`src/rtl/force_pkg.sv`:
```
// Shared types for the force/release override unit: command opcodes, FSM states,
// and the channel-index width helper.
package force_pkg;

    localparam int unsigned OP_W = 2;

    typedef enum logic [OP_W-1:0] {
        FORCE       = 2'd0,
        RELEASE     = 2'd1,
        TFORCE      = 2'd2,
        RELEASE_ALL = 2'd3
    } force_op_e;

    typedef enum logic {
        IDLE  = 1'b0,
        SWEEP = 1'b1
    } force_state_e;

    // Channel-index width; a single channel still needs one index bit.
    function automatic int unsigned ch_width(input int unsigned n);
        return (n > 1) ? $clog2(n) : 1;
    endfunction

endpackage

```
`src/rtl/force_override_ctrl_if.sv`:
```
// Command handshake bundle for force_override_ctrl: valid/ready plus the
// opcode, target channel, force value and timed-hold payload.
interface force_override_ctrl_if
    import force_pkg::*;
#(
    parameter int unsigned WIDTH  = 8,
    parameter int unsigned HOLD_W = 8,
    parameter int unsigned CH_W   = 2
);
    logic              cmd_valid;
    logic              cmd_ready;
    logic [OP_W-1:0]   cmd_op;
    logic [CH_W-1:0]   cmd_ch;
    logic [WIDTH-1:0]  cmd_value;
    logic [HOLD_W-1:0] cmd_hold;

    modport master (
        output cmd_valid, cmd_op, cmd_ch, cmd_value, cmd_hold,
        input  cmd_ready
    );

    modport slave (
        input  cmd_valid, cmd_op, cmd_ch, cmd_value, cmd_hold,
        output cmd_ready
    );
endinterface

```
`src/rtl/force_chan.sv`:
```
// One overridable channel: held value, forced flag, timed-hold counter and the
// registered release pulse. A set strobe always beats clear and expiry.
module force_chan #(
    parameter int unsigned WIDTH  = 8,
    parameter int unsigned HOLD_W = 8
) (
    input  logic              clk,
    input  logic              rst_n,
    input  logic [WIDTH-1:0]  i_drv,
    input  logic              i_set,
    input  logic              i_timed,
    input  logic              i_clr,
    input  logic [WIDTH-1:0]  i_value,
    input  logic [HOLD_W-1:0] i_hold,
    output logic [WIDTH-1:0]  o_out,
    output logic              o_forced,
    output logic              o_rel_pulse
);

    logic [WIDTH-1:0]  r_value;
    logic [HOLD_W-1:0] r_cnt;
    logic              r_forced;
    logic              r_pulse;
    logic              w_expire;
    logic              w_forced_nxt;

    // A zero counter means an untimed force; the window closes on the 1->0 step.
    assign w_expire     = r_forced && (r_cnt == HOLD_W'(1));
    assign w_forced_nxt = i_set || (r_forced && !i_clr && !w_expire);

    always_ff @(posedge clk or negedge rst_n) begin
        if (!rst_n) begin
            r_value  <= '0;
            r_cnt    <= '0;
            r_forced <= 1'b0;
            r_pulse  <= 1'b0;
        end else begin
            r_forced <= w_forced_nxt;
            r_pulse  <= r_forced && !w_forced_nxt;
            if (i_set) begin
                r_value <= i_value;
                r_cnt   <= i_timed ? i_hold : '0;
            end else if (i_clr) begin
                r_cnt <= '0;
            end else if (r_cnt != '0) begin
                r_cnt <= r_cnt - HOLD_W'(1);
            end
        end
    end

    assign o_out       = r_forced ? r_value : i_drv;
    assign o_forced    = r_forced;
    assign o_rel_pulse = r_pulse;

endmodule

```
`src/rtl/force_override_ctrl.sv`:
```
// Multi-channel force/release override: command handshake, RELEASE_ALL sweep FSM,
// channel decode and sticky error, with one force_chan per overridable net.
module force_override_ctrl
    import force_pkg::*;
#(
    parameter int unsigned N_CH   = 4,
    parameter int unsigned WIDTH  = 8,
    parameter int unsigned HOLD_W = 8
) (
    input  logic                    clk,
    input  logic                    rst_n,
    force_override_ctrl_if.slave    cmd,
    input  logic [N_CH*WIDTH-1:0]   drv,
    output logic [N_CH*WIDTH-1:0]   out,
    output logic [N_CH-1:0]         forced,
    output logic [N_CH-1:0]         rel_pulse,
    output logic                    err
);

    localparam int unsigned CH_W = ch_width(N_CH);

    force_state_e     r_state;
    force_state_e     w_state_nxt;
    logic [CH_W-1:0]  r_idx;
    logic [CH_W-1:0]  w_idx_nxt;
    logic             w_ready;
    logic             r_err;
    force_op_e        w_op;
    logic             w_acc;
    logic             w_ch_ok;
    logic             w_ch_acc;
    logic [N_CH-1:0]  w_set;
    logic [N_CH-1:0]  w_clr;

    assign w_op     = force_op_e'(cmd.cmd_op);
    assign w_acc    = cmd.cmd_valid && w_ready;
    assign w_ch_ok  = 32'(cmd.cmd_ch) < N_CH;
    assign w_ch_acc = w_acc && w_ch_ok && (w_op != RELEASE_ALL);

    always_ff @(posedge clk or negedge rst_n) begin
        if (!rst_n) begin
            r_state <= IDLE;
            r_idx   <= '0;
        end else begin
            r_state <= w_state_nxt;
            r_idx   <= w_idx_nxt;
        end
    end

    // SWEEP releases one channel per edge, index 0 first, then drops back to IDLE.
    always_comb begin
        w_state_nxt = r_state;
        w_idx_nxt   = r_idx;
        w_ready     = 1'b0;
        case (r_state)
            IDLE: begin
                w_ready = 1'b1;
                if (cmd.cmd_valid && (w_op == RELEASE_ALL)) begin
                    w_state_nxt = SWEEP;
                    w_idx_nxt   = '0;
                end
            end
            SWEEP: begin
                if (r_idx == CH_W'(N_CH - 1)) begin
                    w_state_nxt = IDLE;
                    w_idx_nxt   = '0;
                end else begin
                    w_idx_nxt = r_idx + CH_W'(1);
                end
            end
            default: begin
                w_state_nxt = IDLE;
                w_idx_nxt   = '0;
            end
        endcase
    end

    assign cmd.cmd_ready = w_ready;

    always_ff @(posedge clk or negedge rst_n) begin
        if (!rst_n) begin
            r_err <= 1'b0;
        end else if (w_acc && !w_ch_ok && (w_op != RELEASE_ALL)) begin
            r_err <= 1'b1;
        end
    end

    assign err = r_err;

    for (genvar c = 0; c < N_CH; c++) begin : g_ch
        logic w_hit;

        assign w_hit    = w_ch_acc && (cmd.cmd_ch == CH_W'(c));
        assign w_set[c] = w_hit && ((w_op == FORCE) || (w_op == TFORCE));
        assign w_clr[c] = (w_hit && (w_op == RELEASE)) ||
                          ((r_state == SWEEP) && (r_idx == CH_W'(c)));

        force_chan #(
            .WIDTH  (WIDTH),
            .HOLD_W (HOLD_W)
        ) u_chan (
            .clk         (clk),
            .rst_n       (rst_n),
            .i_drv       (drv[c*WIDTH +: WIDTH]),
            .i_set       (w_set[c]),
            .i_timed     (w_op == TFORCE),
            .i_clr       (w_clr[c]),
            .i_value     (cmd.cmd_value),
            .i_hold      (cmd.cmd_hold),
            .o_out       (out[c*WIDTH +: WIDTH]),
            .o_forced    (forced[c]),
            .o_rel_pulse (rel_pulse[c])
        );
    end

endmodule

```
`src/flat_wrapper.sv`:
```
// flat-port wrapper written by rule: the top's interface ports become plain ports
module force_override_ctrl_flat import force_pkg::*;
#(
    parameter int unsigned N_CH   = 4,
    parameter int unsigned WIDTH  = 8,
    parameter int unsigned HOLD_W = 8
)
  (clk, rst_n, drv, out, forced, rel_pulse, err, cmd_cmd_valid, cmd_cmd_op, cmd_cmd_ch, cmd_cmd_value, cmd_cmd_hold, cmd_cmd_ready);
  force_override_ctrl_if #(.WIDTH(WIDTH), .HOLD_W(HOLD_W), .CH_W((ch_width((4))))) cmd_i ();
  input  logic clk;
  input  logic rst_n;
  input  logic [N_CH*WIDTH-1:0] drv;
  output logic [N_CH*WIDTH-1:0] out;
  output logic [N_CH-1:0] forced;
  output logic [N_CH-1:0] rel_pulse;
  output logic err;
  input wire logic [$bits(cmd_i.cmd_valid)-1:0] cmd_cmd_valid;
  input wire logic [$bits(cmd_i.cmd_op)-1:0] cmd_cmd_op;
  input wire logic [$bits(cmd_i.cmd_ch)-1:0] cmd_cmd_ch;
  input wire logic [$bits(cmd_i.cmd_value)-1:0] cmd_cmd_value;
  input wire logic [$bits(cmd_i.cmd_hold)-1:0] cmd_cmd_hold;
  output wire logic [$bits(cmd_i.cmd_ready)-1:0] cmd_cmd_ready;
  assign cmd_i.cmd_valid = cmd_cmd_valid;
  assign cmd_i.cmd_op = cmd_cmd_op;
  assign cmd_i.cmd_ch = cmd_cmd_ch;
  assign cmd_i.cmd_value = cmd_cmd_value;
  assign cmd_i.cmd_hold = cmd_cmd_hold;
  assign cmd_cmd_ready = cmd_i.cmd_ready;
  force_override_ctrl #(.N_CH(N_CH), .WIDTH(WIDTH), .HOLD_W(HOLD_W)) u_core (.clk(clk), .rst_n(rst_n), .cmd(cmd_i), .drv(drv), .out(out), .forced(forced), .rel_pulse(rel_pulse), .err(err));
endmodule
```
`config.mk`:
```
export PLATFORM = asap7
export DESIGN_NAME = force_override_ctrl_flat
export DESIGN_NICKNAME = d
export VERILOG_FILES = /design/src/rtl/force_pkg.sv /design/src/rtl/force_override_ctrl_if.sv /design/src/rtl/force_chan.sv /design/src/rtl/force_override_ctrl.sv /design/src/flat_wrapper.sv
export SDC_FILE = /design/constraint.sdc
export NUM_CORES = 1
export LEC_CHECK = 0
export BUFFER_PORTS_ARGS = -buffer_cell BUFx2_ASAP7_75t_R
export CAP_MARGIN = 20
export CORE_MARGIN = 1.2
export CORE_UTILIZATION = 45
export CORNER = TC
export DETAILED_ROUTE_END_ITERATION = 10
export HOLD_SLACK_MARGIN = 3.0
export PLACE_DENSITY = 0.68
export SYNTH_ARGS = -nofsm -noshare
export SYNTH_HDL_FRONTEND = slang
export SYNTH_SLANG_ARGS = --single-unit
```
`constraint.sdc`:
```
# times in ps, capacitances in fF
create_clock -name clk -period 260 [get_ports clk]
set_clock_uncertainty 10 [all_clocks]
set_input_delay 52 -clock clk [delete_from_list [all_inputs] [get_ports clk]]
set_output_delay 52 -clock clk [all_outputs]
set_load 5 [all_outputs]
```
`asap7_excerpts/config.mk`:
```
# From asap7/config.mk (excerpt)
# A value set with ?= is a default, which the design's own settings replace.
export DONT_USE_CELLS          = *x1p*_ASAP7* *xp*_ASAP7*
export DONT_USE_CELLS          += SDF* ICG*
export IO_PLACER_H             ?= M4
export IO_PLACER_V             ?= M5
export MIN_ROUTING_LAYER       ?= M2
export MIN_CLK_ROUTING_LAYER   ?= M4
export MAX_ROUTING_LAYER       ?= M7
```
`asap7_excerpts/tech.lef`:
```
# From asap7/lef/asap7_tech_1x_201209.lef (excerpt)
LAYER M1
  TYPE ROUTING ;
  DIRECTION VERTICAL ;
  PITCH 0.036 ;
  WIDTH 0.018 ;
END M1
LAYER M2
  TYPE ROUTING ;
  DIRECTION HORIZONTAL ;
  WIDTH 0.018 ;
  PITCH 0.045 0.036 ;
END M2
LAYER M3
  TYPE ROUTING ;
  DIRECTION VERTICAL ;
  PITCH 0.036 ;
  WIDTH 0.018 ;
END M3
LAYER M4
  TYPE ROUTING ;
  DIRECTION HORIZONTAL ;
  PITCH 0.048 ;
  WIDTH 0.024 ;
END M4
LAYER M5
  TYPE ROUTING ;
  DIRECTION VERTICAL ;
  PITCH 0.048 ;
  WIDTH 0.024 ;
END M5
LAYER M6
  TYPE ROUTING ;
  DIRECTION HORIZONTAL ;
  PITCH 0.064 ;
  WIDTH 0.032 ;
END M6
LAYER M7
  TYPE ROUTING ;
  DIRECTION VERTICAL ;
  PITCH 0.064 ;
  WIDTH 0.032 ;
  TYPE ROUTING ;
  DIRECTION VERTICAL ;
END M7
# From asap7/lef/asap7sc7p5t_28_R_1x_220121a.lef (excerpt)
SITE asap7sc7p5t
  CLASS CORE ;
  SIZE 0.054 BY 0.270 ;
END asap7sc7p5t
```
`asap7_excerpts/setRC.tcl`:
```
# From asap7/setRC.tcl (excerpt)
# kohm/um and fF/um, for estimates until the routed wires are extracted.
set_layer_rc -layer M2 -resistance 4.62311E-02 -capacitance 1.84542E-01
set_layer_rc -layer M3 -resistance 3.63251E-02 -capacitance 1.53955E-01
set_layer_rc -layer M4 -resistance 2.03083E-02 -capacitance 1.89434E-01
set_layer_rc -layer M5 -resistance 1.93005E-02 -capacitance 1.71593E-01
set_layer_rc -layer M6 -resistance 1.18619E-02 -capacitance 1.76146E-01
set_layer_rc -layer M7 -resistance 1.25311E-02 -capacitance 1.47030E-01
set_wire_rc -signal -resistance 3.23151E-02 -capacitance 1.73323E-01
set_wire_rc -clock -resistance 5.13971E-02 -capacitance 1.44549E-01
```
`asap7_excerpts/cells.lib`:
```
/* Excerpt of the cell library that the flow read, with its values unchanged. Cells: for some kinds
   of gate, the type with the most instances after synthesis of the first run. It also covers part
   of the worst setup path after synthesis of the first run. Delay tables are given for some arcs of
   that path, cut to the rows and columns near its slews and loads. Of an arc's conditions, only
   those that set its delay on the path are kept. Further tables are examples, with their first few
   index points only. All files have the units and conditions of the first. Other cells, attributes
   and tables are omitted. */
/* asap7/lib/NLDM/asap7sc7p5t_AO_RVT_TT_nldm_211120.lib.gz */
library (asap7sc7p5t_AO_RVT_TT_nldm_211120) {
  delay_model : table_lookup;
  capacitive_load_unit (1,ff);
  leakage_power_unit : "1pW";
  time_unit : "1ps";
  voltage_unit : "1V";
  nom_temperature : 25;
  nom_voltage : 0.7;
  operating_conditions (PVT_0P7V_25C) {
    process : 1;
    temperature : 25;
    voltage : 0.7;
  }
  lu_table_template (delay_template_7x7_x1) {
    variable_1 : input_net_transition;
    variable_2 : total_output_net_capacitance;
  }
  cell (AO21x1_ASAP7_75t_R) {
    area : 0.08748;
    leakage_power () {
      value : 121.333;
    }
    pin (Y) {
      direction : output;
      function : "(A1 * A2) + (B)";
      max_capacitance : 46.08;
    }
    pin (A1) {
      direction : input;
      capacitance : 0.556025;
    }
    pin (A2) {
      direction : input;
      capacitance : 0.57002;
    }
    pin (B) {
      direction : input;
      capacitance : 0.570737;
    }
  }
  cell (AO32x1_ASAP7_75t_R) {
    area : 0.11664;
    pin (Y) {
      direction : output;
      function : "(A1 * A2 * A3) + (B1 * B2)";
      max_capacitance : 46.08;
      timing () {
        related_pin : "B2";
        timing_sense : positive_unate;
        timing_type : combinational;
        when : "(A1 * A2 * !A3 * B1)";
        cell_rise (delay_template_7x7_x1) {
          index_1 ("20, 40");
          index_2 ("0.72, 1.44, 2.88");
          values ( \
            "26.075, 30.023, 36.6939", \
            "30.0345, 34.0447, 40.776" \
          );
        }
      }
    }
    pin (A1) {
      direction : input;
      capacitance : 0.502399;
    }
    pin (A2) {
      direction : input;
      capacitance : 0.416872;
    }
    pin (A3) {
      direction : input;
      capacitance : 0.465327;
    }
    pin (B1) {
      direction : input;
      capacitance : 0.443051;
    }
    pin (B2) {
      direction : input;
      capacitance : 0.401133;
    }
  }
}
/* asap7/lib/NLDM/asap7sc7p5t_INVBUF_RVT_TT_nldm_220122.lib.gz */
library (asap7sc7p5t_INVBUF_RVT_TT_nldm_211120) {
  lu_table_template (delay_template_7x7_x1) {
    variable_1 : input_net_transition;
    variable_2 : total_output_net_capacitance;
  }
  cell (INVx5_ASAP7_75t_R) {
    area : 0.10206;
    pin (Y) {
      direction : output;
      function : "!A";
      max_capacitance : 184.32;
      timing () {
        related_pin : "A";
        timing_sense : negative_unate;
        timing_type : combinational;
        cell_fall (delay_template_7x7_x1) {
          index_1 ("10, 20");
          index_2 ("2.88, 5.76, 11.52");
          values ( \
            "6.9175, 9.04748, 12.8291", \
            "8.99907, 11.9048, 16.3926" \
          );
        }
      }
    }
    pin (A) {
      direction : input;
      capacitance : 2.90749;
    }
  }
}
/* asap7/lib/NLDM/asap7sc7p5t_OA_RVT_TT_nldm_211120.lib.gz */
library (asap7sc7p5t_OA_RVT_TT_nldm_211120) {
  lu_table_template (delay_template_7x7_x1) {
    variable_1 : input_net_transition;
    variable_2 : total_output_net_capacitance;
  }
  cell (OA211x2_ASAP7_75t_R) {
    area : 0.11664;
    pin (Y) {
      direction : output;
      function : "(A1 * B * C) + (A2 * B * C)";
      max_capacitance : 92.16;
      timing () {
        related_pin : "B";
        timing_sense : positive_unate;
        timing_type : combinational;
        when : "(A1 * A2 * C)";
        cell_fall (delay_template_7x7_x1) {
          index_1 ("10, 20, 40");
          index_2 ("1.44, 2.88, 5.76");
          values ( \
            "36.8354, 40.8781, 47.2683", \
            "40.1358, 44.159, 50.5925", \
            "47.7278, 51.6978, 58.1822" \
          );
        }
      }
    }
    pin (A1) {
      direction : input;
      capacitance : 0.488092;
    }
    pin (A2) {
      direction : input;
      capacitance : 0.516908;
    }
    pin (B) {
      direction : input;
      capacitance : 0.393812;
    }
    pin (C) {
      direction : input;
      capacitance : 0.404454;
    }
  }
}
/* asap7/lib/NLDM/asap7sc7p5t_SEQ_RVT_TT_nldm_220123.lib */
library (asap7sc7p5t_SEQ_RVT_TT_nldm_220123) {
  power_lut_template (passive_power_template_7x1) {
    variable_1 : input_transition_time;
  }
  cell (DFFASRHQNx1_ASAP7_75t_R) {
    area : 0.37908;
    leakage_power () {
      value : 288.555;
    }
    pin (QN) {
      direction : output;
      function : "IQN";
      max_capacitance : 46.08;
    }
    pin (CLK) {
      direction : input;
      capacitance : 0.462899;
      internal_power () {
        when : "(!D * !RESETN * !SETN * !QN)";
        rise_power (passive_power_template_7x1) {
          index_1 ("5, 10, 20");
          values ( \
            "0.267014, 0.264108, 0.259228" \
          );
        }
      }
    }
    pin (D) {
      direction : input;
      capacitance : 0.561679;
    }
    pin (RESETN) {
      direction : input;
      capacitance : 0.73979;
    }
    pin (SETN) {
      direction : input;
      capacitance : 1.07945;
    }
    ff (IQN,IQNN) {
      clear : "!SETN";
      clocked_on : "CLK";
      next_state : "!D";
      preset : "!RESETN";
    }
  }
}
/* asap7/lib/NLDM/asap7sc7p5t_SIMPLE_RVT_TT_nldm_211120.lib.gz */
library (asap7sc7p5t_SIMPLE_RVT_TT_nldm_211120) {
  lu_table_template (delay_template_7x7_x1) {
    variable_1 : input_net_transition;
    variable_2 : total_output_net_capacitance;
  }
  power_lut_template (power_template_7x7_x1) {
    variable_1 : input_transition_time;
    variable_2 : total_output_net_capacitance;
  }
  cell (NAND2x1_ASAP7_75t_R) {
    area : 0.08748;
    leakage_power () {
      value : 91.2355;
    }
    pin (Y) {
      direction : output;
      function : "(!A) + (!B)";
      max_capacitance : 46.08;
      timing () {
        related_pin : "A";
        timing_sense : negative_unate;
        timing_type : combinational;
        cell_rise (delay_template_7x7_x1) {
          index_1 ("10, 20, 40");
          index_2 ("1.44, 2.88");
          values ( \
            "15.154, 20.9162", \
            "18.7545, 24.5881", \
            "25.3203, 32.1452" \
          );
        }
      }
      internal_power () {
        related_pin : "B";
        rise_power (power_template_7x7_x1) {
          index_1 ("5, 10, 20");
          index_2 ("0.72, 1.44");
          values ( \
            "0.193895, 0.201608", \
            "0.186267, 0.19231", \
            "0.178721, 0.183319" \
          );
        }
      }
    }
    pin (A) {
      direction : input;
      capacitance : 0.990183;
    }
    pin (B) {
      direction : input;
      capacitance : 0.990331;
    }
  }
}
```
# Word-level counts from Yosys, hierarchy flattened
# Index checks and enable logic that the tools add are counted.
word_totals:
  romBits: 0
  ff_bits: 75
  ramBits: 0
  word_cells: 130
  output_inout_bits: 42
  latch_bits: 0
  memories: 0
classes:
  mul: 0
  add_sub_neg: 5
  n_reduce_logical: 67
  n_mux: 24
  order_cmp: 0
  div_mod_pow: 0
  bitwise_logic: 1
  eq_ne: 15
  n_shift: 0
op_table:
  columns: ["cell", "n"]
  rows:
  - ["$mux 8", 17]
  - ["$logic_and 1x1->1", 35]
  - ["$eq 8x1->1 const B", 4]
  - ["$reduce_bool 8->1", 4]
  - ["$sub 8x1->8 const B", 4]
  - ["$eq 2x2->1 const B", 6]
  - ["$logic_not 1->1", 12]
  - ["$reduce_bool 3->1", 4]
  - ["$logic_or 1x1->1", 9]
  - ["$eq 2x1->1 const B", 3]
  - ["$logic_not 2->1", 3]
  - ["$mux 2", 2]
  - ["$pmux 2 s2", 1]
  - ["$mux 1", 3]
  - ["$add 2x1->2 const B", 1]
  - ["$ne 2x1->1 const B", 1]
  - ["$ne 2x2->1 const B", 1]
  - ["$pmux 1 s2", 1]
  - ["$not 1->1", 1]

# Longest topological paths before layout
# Gate-level depths: netlist of the first run.
depth:
  ltp_word: 12
  depth_mapped: 8

# Cells and area by module
# A second synthesis of the first run with hierarchy kept.
unflattened:
  hier_cells: 493
  area_unflattened_um2: 68.905
modules_own_cells:
  columns: ["mod", "seq_area_each_um2", "instances", "area_each_um2", "cells_per_inst"]
  rows:
  - ["force_chan", 6.823, 4, 16.300, 115]
  - ["force_override_ctrl", 1.137, 1, 3.703, 33]

# Worst setup path before layout of the first run
# Ideal clock, no wire load.
synth_path:
  path_type: "register to register"
  from: "reg u_core.r_state"
  to: "reg u_core.g_ch[0].u_chan.r_cnt[5]"
  path_slack_ps: -64.5
  required_time_ps: 228.4
  path_stages_with_launch: 9
  arrival_time_ps: 292.9
  path_cell_list: "DFFASRHQNx1 -> BUFx6f -> INVx5 -> OR5x1 -> BUFx6f -> OA211x2 -> BUFx3 -> NAND2x1 -> AO32x1"
synth_via:
  elab_chain_len: 8
synth_rtl:
  columns: ["element", "line", "text"]
  rows:
  - ["from (decl)", "force_override_ctrl.sv:22", "force_state_e r_state;"]
  - ["from (signal assigned)", "force_override_ctrl.sv:45", "r_state <= w_state_nxt;"]
  - ["$mux 1", "force_override_ctrl.sv:55", "case (r_state)"]
  - ["$logic_and 1x1->1", "force_override_ctrl.sv:36", "assign w_acc = cmd.cmd_valid && w_ready;"]
  - ["$logic_and 1x1->1", "force_override_ctrl.sv:38", "assign w_ch_acc = w_acc && w_ch_ok && (w_op != RELEASE_ALL);"]
  - ["$logic_and 1x1->1", "force_override_ctrl.sv:93", "assign w_hit = w_ch_acc && (cmd.cmd_ch == CH_W'(c));"]
  - ["$logic_and 1x1->1", "force_override_ctrl.sv:95", "assign w_clr[c] = (w_hit && (w_op == RELEASE)) ||"]
  - ["$logic_or 1x1->1", "force_override_ctrl.sv:95", null]
  - ["$mux 8", "force_chan.sv:43", "end else if (i_clr) begin"]
  - ["$mux 8", "force_chan.sv:40", "if (i_set) begin"]
  - ["to (signal assigned)", "force_chan.sv:42", "r_cnt <= i_timed ? i_hold : '0;"]
  - ["to (signal assigned)", "force_chan.sv:46", "r_cnt <= r_cnt - HOLD_W'(1);"]
  - ["to (decl)", "force_chan.sv:21", "logic [HOLD_W-1:0] r_cnt;"]
# Parallel ways exist; a longest one is shown, timed or not.
# A chain may end at the register's enable or synchronous reset.

# Worst setup path after layout of the first run
layout_path:
  from: "reg u_core.g_ch[3].u_chan.r_forced"
  to: "out out[31]"
layout_via:
  elab_chain_len: 1
layout_rtl:
  columns: ["element", "line", "text"]
  rows:
  - ["from (decl)", "force_chan.sv:22", "logic r_forced;"]
  - ["from (signal assigned)", "force_chan.sv:38", "r_forced <= w_forced_nxt;"]
  - ["$mux 8", "force_chan.sv:51", "assign o_out = r_forced ? r_value : i_drv;"]
  - ["to (decl)", "flat_wrapper.sv:13", "output logic [N_CH*WIDTH-1:0] out;"]
# Every way passes these cells.

# The excerpt's cells in the synthesized netlist of the first run
synth_cell_usage:
  columns: ["lib_cell", "n", "total_area_um2"]
  rows:
  - ["DFFASRHQNx1", 75, 28.431]
  - ["NAND2x1", 50, 4.374]
  - ["AO21x1", 45, 3.937]
  - ["AO32x1", 29, 3.383]
  - ["OA211x2", 6, 0.700]
  - ["INVx5", 1, 0.102]
  - ["other types (24)", 233, 21.258]
  - ["total", 439, 62.184]

# Cell delays on the worst setup path before layout of the first run
# Ideal clock, no wire load.
synth_path_start:
  path_type: "register to register"
  launch_clk_at_ps: 0.0
synth_path_arcs:
  columns: ["lib_cell", "pins", "edges", "input_slew_ps", "load_fF", "cell_delay_ps"]
  rows:
  - ["DFFASRHQNx1", "CLK->QN", "rise->rise", 0.0, 6.20, 79.2]
  - ["BUFx6f", "A->Y", "rise->rise", 66.9, 8.90, 34.2]
  - ["INVx5", "A->Y", "rise->fall", 18.9, 3.80, 9.7]
  - ["OR5x1", "A->Y", "fall->fall", 10.0, 1.20, 40.6]
  - ["BUFx6f", "A->Y", "fall->fall", 19.9, 8.84, 25.5]
  - ["OA211x2", "B->Y", "fall->fall", 14.8, 0.63, 36.2]
  - ["BUFx3", "A->Y", "fall->fall", 12.8, 4.18, 23.3]
  - ["NAND2x1", "A->Y", "fall->rise", 14.1, 1.85, 18.3]
  - ["AO32x1", "B2->Y", "rise->rise", 23.7, 0.56, 25.9]
synth_capture:
  arrival_time_ps: 292.9
  required_time_ps: 228.4
  path_slack_ps: -64.5

==> tab_implementation.tex, run 1 <==
\begin{tabular}{lr}
\hline
Metric & Value \\
\hline
\multicolumn{2}{l}{\textbf{Status}} \\
Outcome & finished, violations left \\
Failing checks & negative setup slack \\
\multicolumn{2}{l}{\textbf{Global routing}} \\
Global-route wire length before repair & 2240 µm \\
Number of global-route vias before repair & 4606 \\
Total routing resource utilization after global routing & 8.77\% \\
Overall overflow remaining after global route & 0 \\
Pin count of the biggest net entering global routing & 76 \\
\multicolumn{2}{l}{\textbf{Layout}} \\
Storage cell area & 28.4 µm² \\
Final Net Count & 715 \\
Most common library cell in the layout ignoring fill and taps & BUFx3\_ASAP7\_75t\_R \\
Top library cells by usage in the layout, fill and taps aside & BUFx3\_ASAP7\_75t\_R, DFFASRHQNx1\_ASAP7\_75t\_R, TIEHIx1\_ASAP7\_75t\_R \\
Fraction of the core area covered by cells at the end of the flow & 63.6\% \\
P\&R area growth vs syn & 35.2\% \\
Final instance area & 84.1 µm² \\
Non-filler cells in the finished layout & 748 \\
Fill cell count & 696 \\
Ratio of cells with drive above 1 in the final layout & 42.3\% \\
Diodes inserted & 0 \\
Area of the multi-input gates & 31.0 µm² \\
\multicolumn{2}{l}{\textbf{CTS}} \\
Total clock buffers created by CTS & 9 \\
TritonCTS clock tree & built \\
Clk sinks & 75 \\
Clock slew at reported path FFs & 23 ps \\
Clock Path Buffers & 2 \\
H-tree level count & 3 \\
Worst skew pair latency & 63 ps \\
CTS root buffer & BUFx4\_ASAP7\_75t\_R \\
\multicolumn{2}{l}{\textbf{Routing}} \\
Number of DRC markers after the initial detailed-route iteration & 76 \\
Count of antenna-violating nets left after detailed routing & 0 \\
M3 wire length & 722 µm \\
Average wire per cell in the routed design & 1.94 µm \\
Via/cell ratio & 6.71 \\
Initial DRT Pass Iterations & 4 \\
Total via count in the routed design & 5020 \\
Drc violations & 0 \\
Total detailed-routing wirelength & 1450 µm \\
M4 WL & 163 µm \\
M2 Wirelength & 525 µm \\
\multicolumn{2}{l}{\textbf{Worst hold path}} \\
Worst min path class & input pin to flip-flop \\
\multicolumn{2}{l}{\textbf{Worst setup path}} \\
Delay of the slowest critical-path stage & 74 ps \\
Largest delay contributor family on the critical path & flip-flops \\
Arr. time, crit path & 231 ps \\
Critical Path Source Type & flip-flop \\
CP Cell Sequence & BUFx6f > NOR2x2 > AO21x1 > BUFx3 \\
WS Path Type & flip-flop to primary output \\
Worst path slowest cell & DFFASRHQNx1\_ASAP7\_75t\_R \\
Data required time at the worst endpoint & 198 ps \\
Crit Path Max Fanout & 7 \\
Number of buffers and inverters on the critical path & 2 \\
Endpoint type of the worst setup path & primary output \\
\multicolumn{2}{l}{\textbf{Logic synthesis}} \\
Area of the mapped netlist & 62.2 µm² \\
Per-instance average area after synthesis & 0.142 µm² \\
Largest area contributor in the netlist & DFFASRHQNx1\_ASAP7\_75t\_R \\
Flops \& latches, synth & 75 \\
Share of the synthesized area in the top cell type & 45.7\% \\
Most common flop cell mapped by yosys & DFFASRHQNx1\_ASAP7\_75t\_R \\
Synth async-reset ratio & 100\% \\
Cell types occupying the most area after synthesis & DFFASRHQNx1\_ASAP7\_75t\_R, NAND2x1\_ASAP7\_75t\_R, AO21x1\_ASAP7\_75t\_R \\
Mapped Cells & 439 \\
Synth Warn \# & 1 \\
Sequential cell area fraction in the yosys report & 45.7\% \\
Number of distinct library cells after synthesis & 30 \\
\multicolumn{2}{l}{\textbf{Pwr}} \\
NetSw & 0.837 mW \\
Fraction of power spent switching nets & 38.0\% \\
Power Dens Cells & 26200 nW/µm² \\
Cell internal pwr & 1.37 mW \\
Worst vdd ir & 8.45 mV \\
Leakage component of the power & 65.0 nW \\
Portion of total power attributed to combinational logic & 57.8\% \\
Portion of total power attributed to sequential cells & 30.9\% \\
Part of the total power dissipated in the clock network & 11.3\% \\
Total power & 2.20 mW \\
\multicolumn{2}{l}{\textbf{STA}} \\
RSZ-0062 raised after global routing & true \\
Worst rel slew slack & 52.0\% \\
Fin worst setup slack & -33.0 ps \\
Final Max Tran Viols & 0 \\
Time the final worst path needs with I/O delays and setup & 293 ps \\
Post-route clock period utilization & 113\% \\
Worst-Margin Slew & 154 ps \\
Fin. Hold Viols & 0 \\
Highest clock rate & 3410 MHz \\
Final setup vio count & 52 \\
Final TNS setup & -1001 ps \\
WHS & 7.97 ps \\
\multicolumn{2}{l}{\textbf{Place}} \\
Post-detailed-placement half-perimeter wirelength & 1060 µm \\
Pre-CTS WS & -11.9 ps \\
Instance area at placement & 77.1 µm² \\
Gpl congestion & 0.553 \\
Count of input and output buffers & 95 \\
Placed cells & 709 \\
\multicolumn{2}{l}{\textbf{Floorplan}} \\
Count of boundary I/O pins & 97 \\
Core Rows & 42 \\
Area enclosed by the die boundary & 200 µm² \\
Area of the core region & 132 µm² \\
Die Width & 14.2 µm \\
Die Y-Extent & 14.2 µm \\
Initial core utilization & 47.0\% \\
\multicolumn{2}{l}{\textbf{Flow run}} \\
Number of max-cap violations & 0 \\
\hline
\end{tabular}
-- registers in the layout, indices dropped and copies added (netlist names) --
register,cells
u_core.r_idx,2
u_core.g_ch.u_chan.r_value,32
u_core.r_state,1
u_core.g_ch.u_chan.o_forced,4
u_core.g_ch.u_chan.r_cnt,32
u_core.g_ch.u_chan.o_rel_pulse,4
-- synth_stat cells (7+ instances only) --
cell	number
OR3x1_ASAP7_75t_R	9
AND5x1_ASAP7_75t_R	7
INVx1_ASAP7_75t_R	27
AO32x1_ASAP7_75t_R	29
NOR2x1_ASAP7_75t_R	36
DFFASRHQNx1_ASAP7_75t_R	75
AOI21x1_ASAP7_75t_R	7
AO21x1_ASAP7_75t_R	45
OAI21x1_ASAP7_75t_R	10
AND2x2_ASAP7_75t_R	18
AND3x1_ASAP7_75t_R	20
BUFx2_ASAP7_75t_R	26
NAND2x1_ASAP7_75t_R	50
OA21x2_ASAP7_75t_R	37
-- final timing paths --
| kind | from | slack, ps | cells after the start | endpoint |
|---|---|---|---|---|
| max | u_core.g_ch[3].u_chan.o_forced | -33 | 4 | out[31] |
| min | cmd_cmd_value[5] | 8 | 2 | u_core.g_ch[2].u_chan.r_value[5] |
| max reg2reg | u_core.r_state | -15 | 6 | u_core.g_ch[0].u_chan.r_cnt[5] |
| min reg2reg | u_core.g_ch[2].u_chan.r_value[6] | 62 | 2 | u_core.g_ch[2].u_chan.r_value[6] |
| max in group asynchronous | rst_n | 173 | 3 | u_core.g_ch[1].u_chan.r_value[6] |
| min in group asynchronous | rst_n | 13 | 3 | u_core.g_ch[1].u_chan.r_cnt[3] |
-- kinds of logic (layout without fill, tap and decap cells) --
| logic type | after synthesis | after routing | share of synthesized area [%] |
|---|---|---|---|
| compound gates | 136 | 136 | 22.7 |
| simple gates | 156 | 156 | 22.8 |
| xor+xnor | 8 | 8 | 2.06 |
| flops | 75 | 75 | 45.7 |
| buf+inv | 62 | 213 | 6.57 |
| other cells | 2 | 76 | 0.141 |
-- routing by layer --
metal / vias to the layer above / track usage [%] / share of wire [%]
M1: 1901 / - / -
M7: - / 0 / 0
M4: 53 / 2.35 / 11
M6: 0 / 0 / 0
M5: 0 / 2.70 / 2.9
M3: 312 / 18.2 / 50
M2: 2754 / 19.6 / 36
-- timing repair --
item	in CTS	in global routing
gates resized for setup	60	34
cloned	1	1
pin swaps	9	10
setup buffers	10	8
setup endpoints to repair	61	83
hold buffers	0	4
hold endpoints to repair	0	10
-- power by group through the flow --
stage / registers (mW) / clock network (mW) / logic (mW)
6_report: 0.681 / 0.249 / 1.27
5_1_grt: 0.692 / 0.263 / 1.33
4_1_cts: 0.673 / 0.252 / 1.22
3_5_place_dp: 0.685 / 0 / 1.12
3_3_place_gp: 0.682 / 0 / 1.11
2_1_floorplan: 0.683 / 0 / 0.887
-- area by class of cell --
class	instances	area share, %
clock buffer	15	2.29
inverter	29	1.75
multi-input combinational	300	36.9
sequential	75	33.8
tap	84	2.91
tie	76	3.95
timing repair buffer	169	18.4
No activity file was read; power rests on OpenSTA's default activity.
==> inputs of run 2 (changes only) <==
- CORE_UTILIZATION: 45 -> 51
- PLACE_DENSITY: 0.68 -> 0.76
==> run 2 against run 1 <==
Net effect:
- the run still ends with negative setup slack unresolved
- first-iteration DRC count grew 87%
- combinational power is essentially flat
- clock-buffer cell count shrank 1
- critical path depth is the same
- core utilization grew 8.3 points
- cell count grew 0.67%
- via count grew 1.6%
- die area shrank 9.8%
- worst hold slack lost 1.4 ps
- fmax shrank 0.91%
- worst setup slack lost 2.7 ps
- largest power group unchanged
==> tab_implementation.tex, run 2 (synthesized netlist as in run 1, its figures left out) <==
\begin{tabular}{lr}
\hline
Metric & Value \\
\hline
\multicolumn{2}{l}{\textbf{Place}} \\
Pre-CTS WS & -18.1 ps (-6.20 ps) \\
Post-detailed-placement half-perimeter wirelength & 1070 µm (+0.99\%) \\
Gpl congestion & 0.572 (+3.4\%) \\
Count of input and output buffers & 95 (unchanged) \\
\multicolumn{2}{l}{\textbf{Status}} \\
Failing checks & negative setup slack \\
Outcome & finished, violations left \\
\multicolumn{2}{l}{\textbf{Worst setup path}} \\
Critical Path Source Type & flip-flop \\
CP Cell Sequence & BUFx6f > NOR2x1 > AO21x1 > BUFx3 \\
Data required time at the worst endpoint & 198 ps (about the same) \\
Crit Path Max Fanout & 6 (-1) \\
Largest delay contributor family on the critical path & flip-flops \\
Worst path slowest cell & DFFASRHQNx1\_ASAP7\_75t\_R \\
Arr. time, crit path & 234 ps (+3 ps) \\
WS Path Type & flip-flop to primary output \\
Number of buffers and inverters on the critical path & 2 (unchanged) \\
Endpoint type of the worst setup path & primary output \\
Delay of the slowest critical-path stage & 78 ps (+4 ps) \\
\multicolumn{2}{l}{\textbf{Global routing}} \\
Total routing resource utilization after global routing & 9.74\% (+0.96 points) \\
Pin count of the biggest net entering global routing & 33 (-57\%) \\
Number of global-route vias before repair & 4650 (+0.96\%) \\
Global-route wire length before repair & 2290 µm (+2.5\%) \\
Overall overflow remaining after global route & 0 (unchanged) \\
\multicolumn{2}{l}{\textbf{CTS}} \\
Clock slew at reported path FFs & 23 ps (about the same) \\
Clock Path Buffers & 2 (unchanged) \\
Clk sinks & 75 (unchanged) \\
CTS root buffer & BUFx4\_ASAP7\_75t\_R \\
Worst skew pair latency & 63 ps (about the same) \\
H-tree level count & 3 (unchanged) \\
Total clock buffers created by CTS & 9 (unchanged) \\
TritonCTS clock tree & built \\
\multicolumn{2}{l}{\textbf{Floorplan}} \\
Count of boundary I/O pins & 97 (unchanged) \\
Area of the core region & 118 µm² (-10\%) \\
Initial core utilization & 52.5\% (+5.5 points) \\
Die Y-Extent & 13.4 µm (-5.0\%) \\
Area enclosed by the die boundary & 181 µm² (-9.8\%) \\
Core Rows & 40 (-4.8\%) \\
Die Width & 13.4 µm (-5.0\%) \\
\multicolumn{2}{l}{\textbf{Routing}} \\
Average wire per cell in the routed design & 1.98 µm (+1.9\%) \\
M2 Wirelength & 533 µm (+1.5\%) \\
Initial DRT Pass Iterations & 3 (-1) \\
Number of DRC markers after the initial detailed-route iteration & 142 (+87\%) \\
Drc violations & 0 (unchanged) \\
Count of antenna-violating nets left after detailed routing & 0 (unchanged) \\
Total detailed-routing wirelength & 1490 µm (+2.5\%) \\
M3 wire length & 734 µm (+1.7\%) \\
M4 WL & 189 µm (+16\%) \\
Via/cell ratio & 6.77 (+0.88\%) \\
Total via count in the routed design & 5098 (+1.6\%) \\
\multicolumn{2}{l}{\textbf{Pwr}} \\
Part of the total power dissipated in the clock network & 11.6\% (+0.3 points) \\
Fraction of power spent switching nets & 38.5\% (+0.50 points) \\
NetSw & 0.853 mW (+2.0\%) \\
Leakage component of the power & 67.3 nW (+3.6\%) \\
Portion of total power attributed to sequential cells & 31.2\% (+0.3 points) \\
Power Dens Cells & 26100 nW/µm² (-0.50\%) \\
Worst vdd ir & 13.8 mV (+64\%) \\
Cell internal pwr & 1.36 mW (-0.19\%) \\
Portion of total power attributed to combinational logic & 57.2\% (-0.6 points) \\
\multicolumn{2}{l}{\textbf{STA}} \\
Final setup vio count & 74 (+42\%) \\
Time the final worst path needs with I/O delays and setup & 296 ps (+2.69 ps) \\
Fin. Hold Viols & 0 (unchanged) \\
Post-route clock period utilization & 114\% (+1.0 points) \\
Highest clock rate & 3380 MHz (-0.91\%) \\
Final Max Tran Viols & 0 (unchanged) \\
Fin worst setup slack & -35.7 ps (-2.69 ps) \\
Worst-Margin Slew & 78.3 ps (-75.4 ps) \\
RSZ-0062 raised after global routing & true \\
Final TNS setup & -1373 ps (-372 ps) \\
Worst rel slew slack & 75.5\% (+24 points) \\
\multicolumn{2}{l}{\textbf{Layout}} \\
Fill cell count & 582 (-16\%) \\
Top library cells by usage in the layout, fill and taps aside & BUFx3\_ASAP7\_75t\_R, DFFASRHQNx1\_ASAP7\_75t\_R, TIEHIx1\_ASAP7\_75t\_R \\
Largest registers in the final layout & u\_core.g\_ch.u\_chan.r\_cnt: 32 flops, u\_core.g\_ch.u\_chan.r\_value: 32 flops \\
P\&R area growth vs syn & 36.8\% \\
Diodes inserted & 0 (unchanged) \\
Ratio of cells with drive above 1 in the final layout & 44.4\% (+2.1 points) \\
Most common library cell in the layout ignoring fill and taps & BUFx3\_ASAP7\_75t\_R \\
Fraction of the core area covered by cells at the end of the flow & 71.8\% (+8.3 points) \\
Final Net Count & 723 (+1.1\%) \\
\multicolumn{2}{l}{\textbf{Worst hold path}} \\
Worst min path class & input pin to flip-flop \\
\multicolumn{2}{l}{\textbf{Flow run}} \\
Number of max-cap violations & 0 (unchanged) \\
\hline
\end{tabular}
run 2: final timing paths:
check | from | endpoint | slack [ps] | cells past startpoint
setup / recovery | u_core.g_ch[1].u_chan.o_forced | out[11] | -36 | 4
setup reg to reg | u_core.r_state | u_core.g_ch[3].u_chan.r_cnt[6] | -20 | 7
min in group asynchronous | rst_n | u_core.g_ch[0].u_chan.r_value[7] | 11 | 3
hold / removal | cmd_cmd_value[5] | u_core.g_ch[2].u_chan.r_value[5] | 7 | 2
max in group asynchronous | rst_n | u_core.g_ch[1].u_chan.r_cnt[6] | 151 | 4
hold reg to reg | u_core.g_ch[3].u_chan.r_value[2] | u_core.g_ch[3].u_chan.r_value[2] | 62 | 2
run 2: power groups by stage:
| stage | combinational, mW | clock (mW) | sequential [mW] |
|---|---|---|---|
| global route | 1.32 | 0.270 | 0.701 |
| CTS | 1.21 | 0.258 | 0.675 |
| finish | 1.27 | 0.258 | 0.692 |
| global placement | 1.11 | 0 | 0.680 |
| detailed placement | 1.12 | 0 | 0.683 |
| floorplan | 0.887 | 0 | 0.683 |
run 2: final cells by class:
type                    instances  area [µm²]  area share [%]
inverters                      29        1.41            1.66
clock inverters                 2       0.146           0.171
tie cells                      76        3.32            3.91
clock buffers                  14        1.88            2.21
well taps                      80        2.33            2.74
flip-flops and latches         75        28.4            33.4
repair buffers                177        16.2            19.1
multi-input cells             300        31.3            36.8
run 2: worst register-to-register path: stages, from the launching register on:
cell and delay (ps):
DFFASRHQNx1_ASAP7_75t_R 67, BUFx6f_ASAP7_75t_R 26, INVx5_ASAP7_75t_R 9, BUFx6f_ASAP7_75t_R 17, OR4x1_ASAP7_75t_R 39, OA211x2_ASAP7_75t_R 51
AO21x1_ASAP7_75t_R 25, OA211x2_ASAP7_75t_R 34
run 2: stage by stage:
stage | total power [mW] | hold slack, ps | cell area, µm² | instances
global route | 2.29 | 3.95 | 85.0 | 753
global placement | 1.79 | 55.2 | 77.3 | 708
CTS | 2.14 | 4.91 | 81.8 | 741
detailed placement | 1.81 | 56.3 | 77.3 | 708
floorplan | 1.57 | 20.8 | 66.5 | 513
finish | 2.22 | 6.55 | 85.0 | 753
run 2: repair_timing:
item                       4_1_cts  5_1_grt
setup buffers                    9        7
setup endpoints to repair       62       83
cloned                           5        3
hold endpoints to repair        15        2
resized for setup               58       46
hold buffers                     3        2
pin swaps                       10       11
run 2: routing by layer:
layer	share of wire [%]	up-vias	track usage [%]
M1	-	1918	-
M2	36	2765	22.5
M3	49	370	20.1
M4	13	45	2.66
M5	2.2	0	2.26
M6	0	0	0
M7	0	-	0
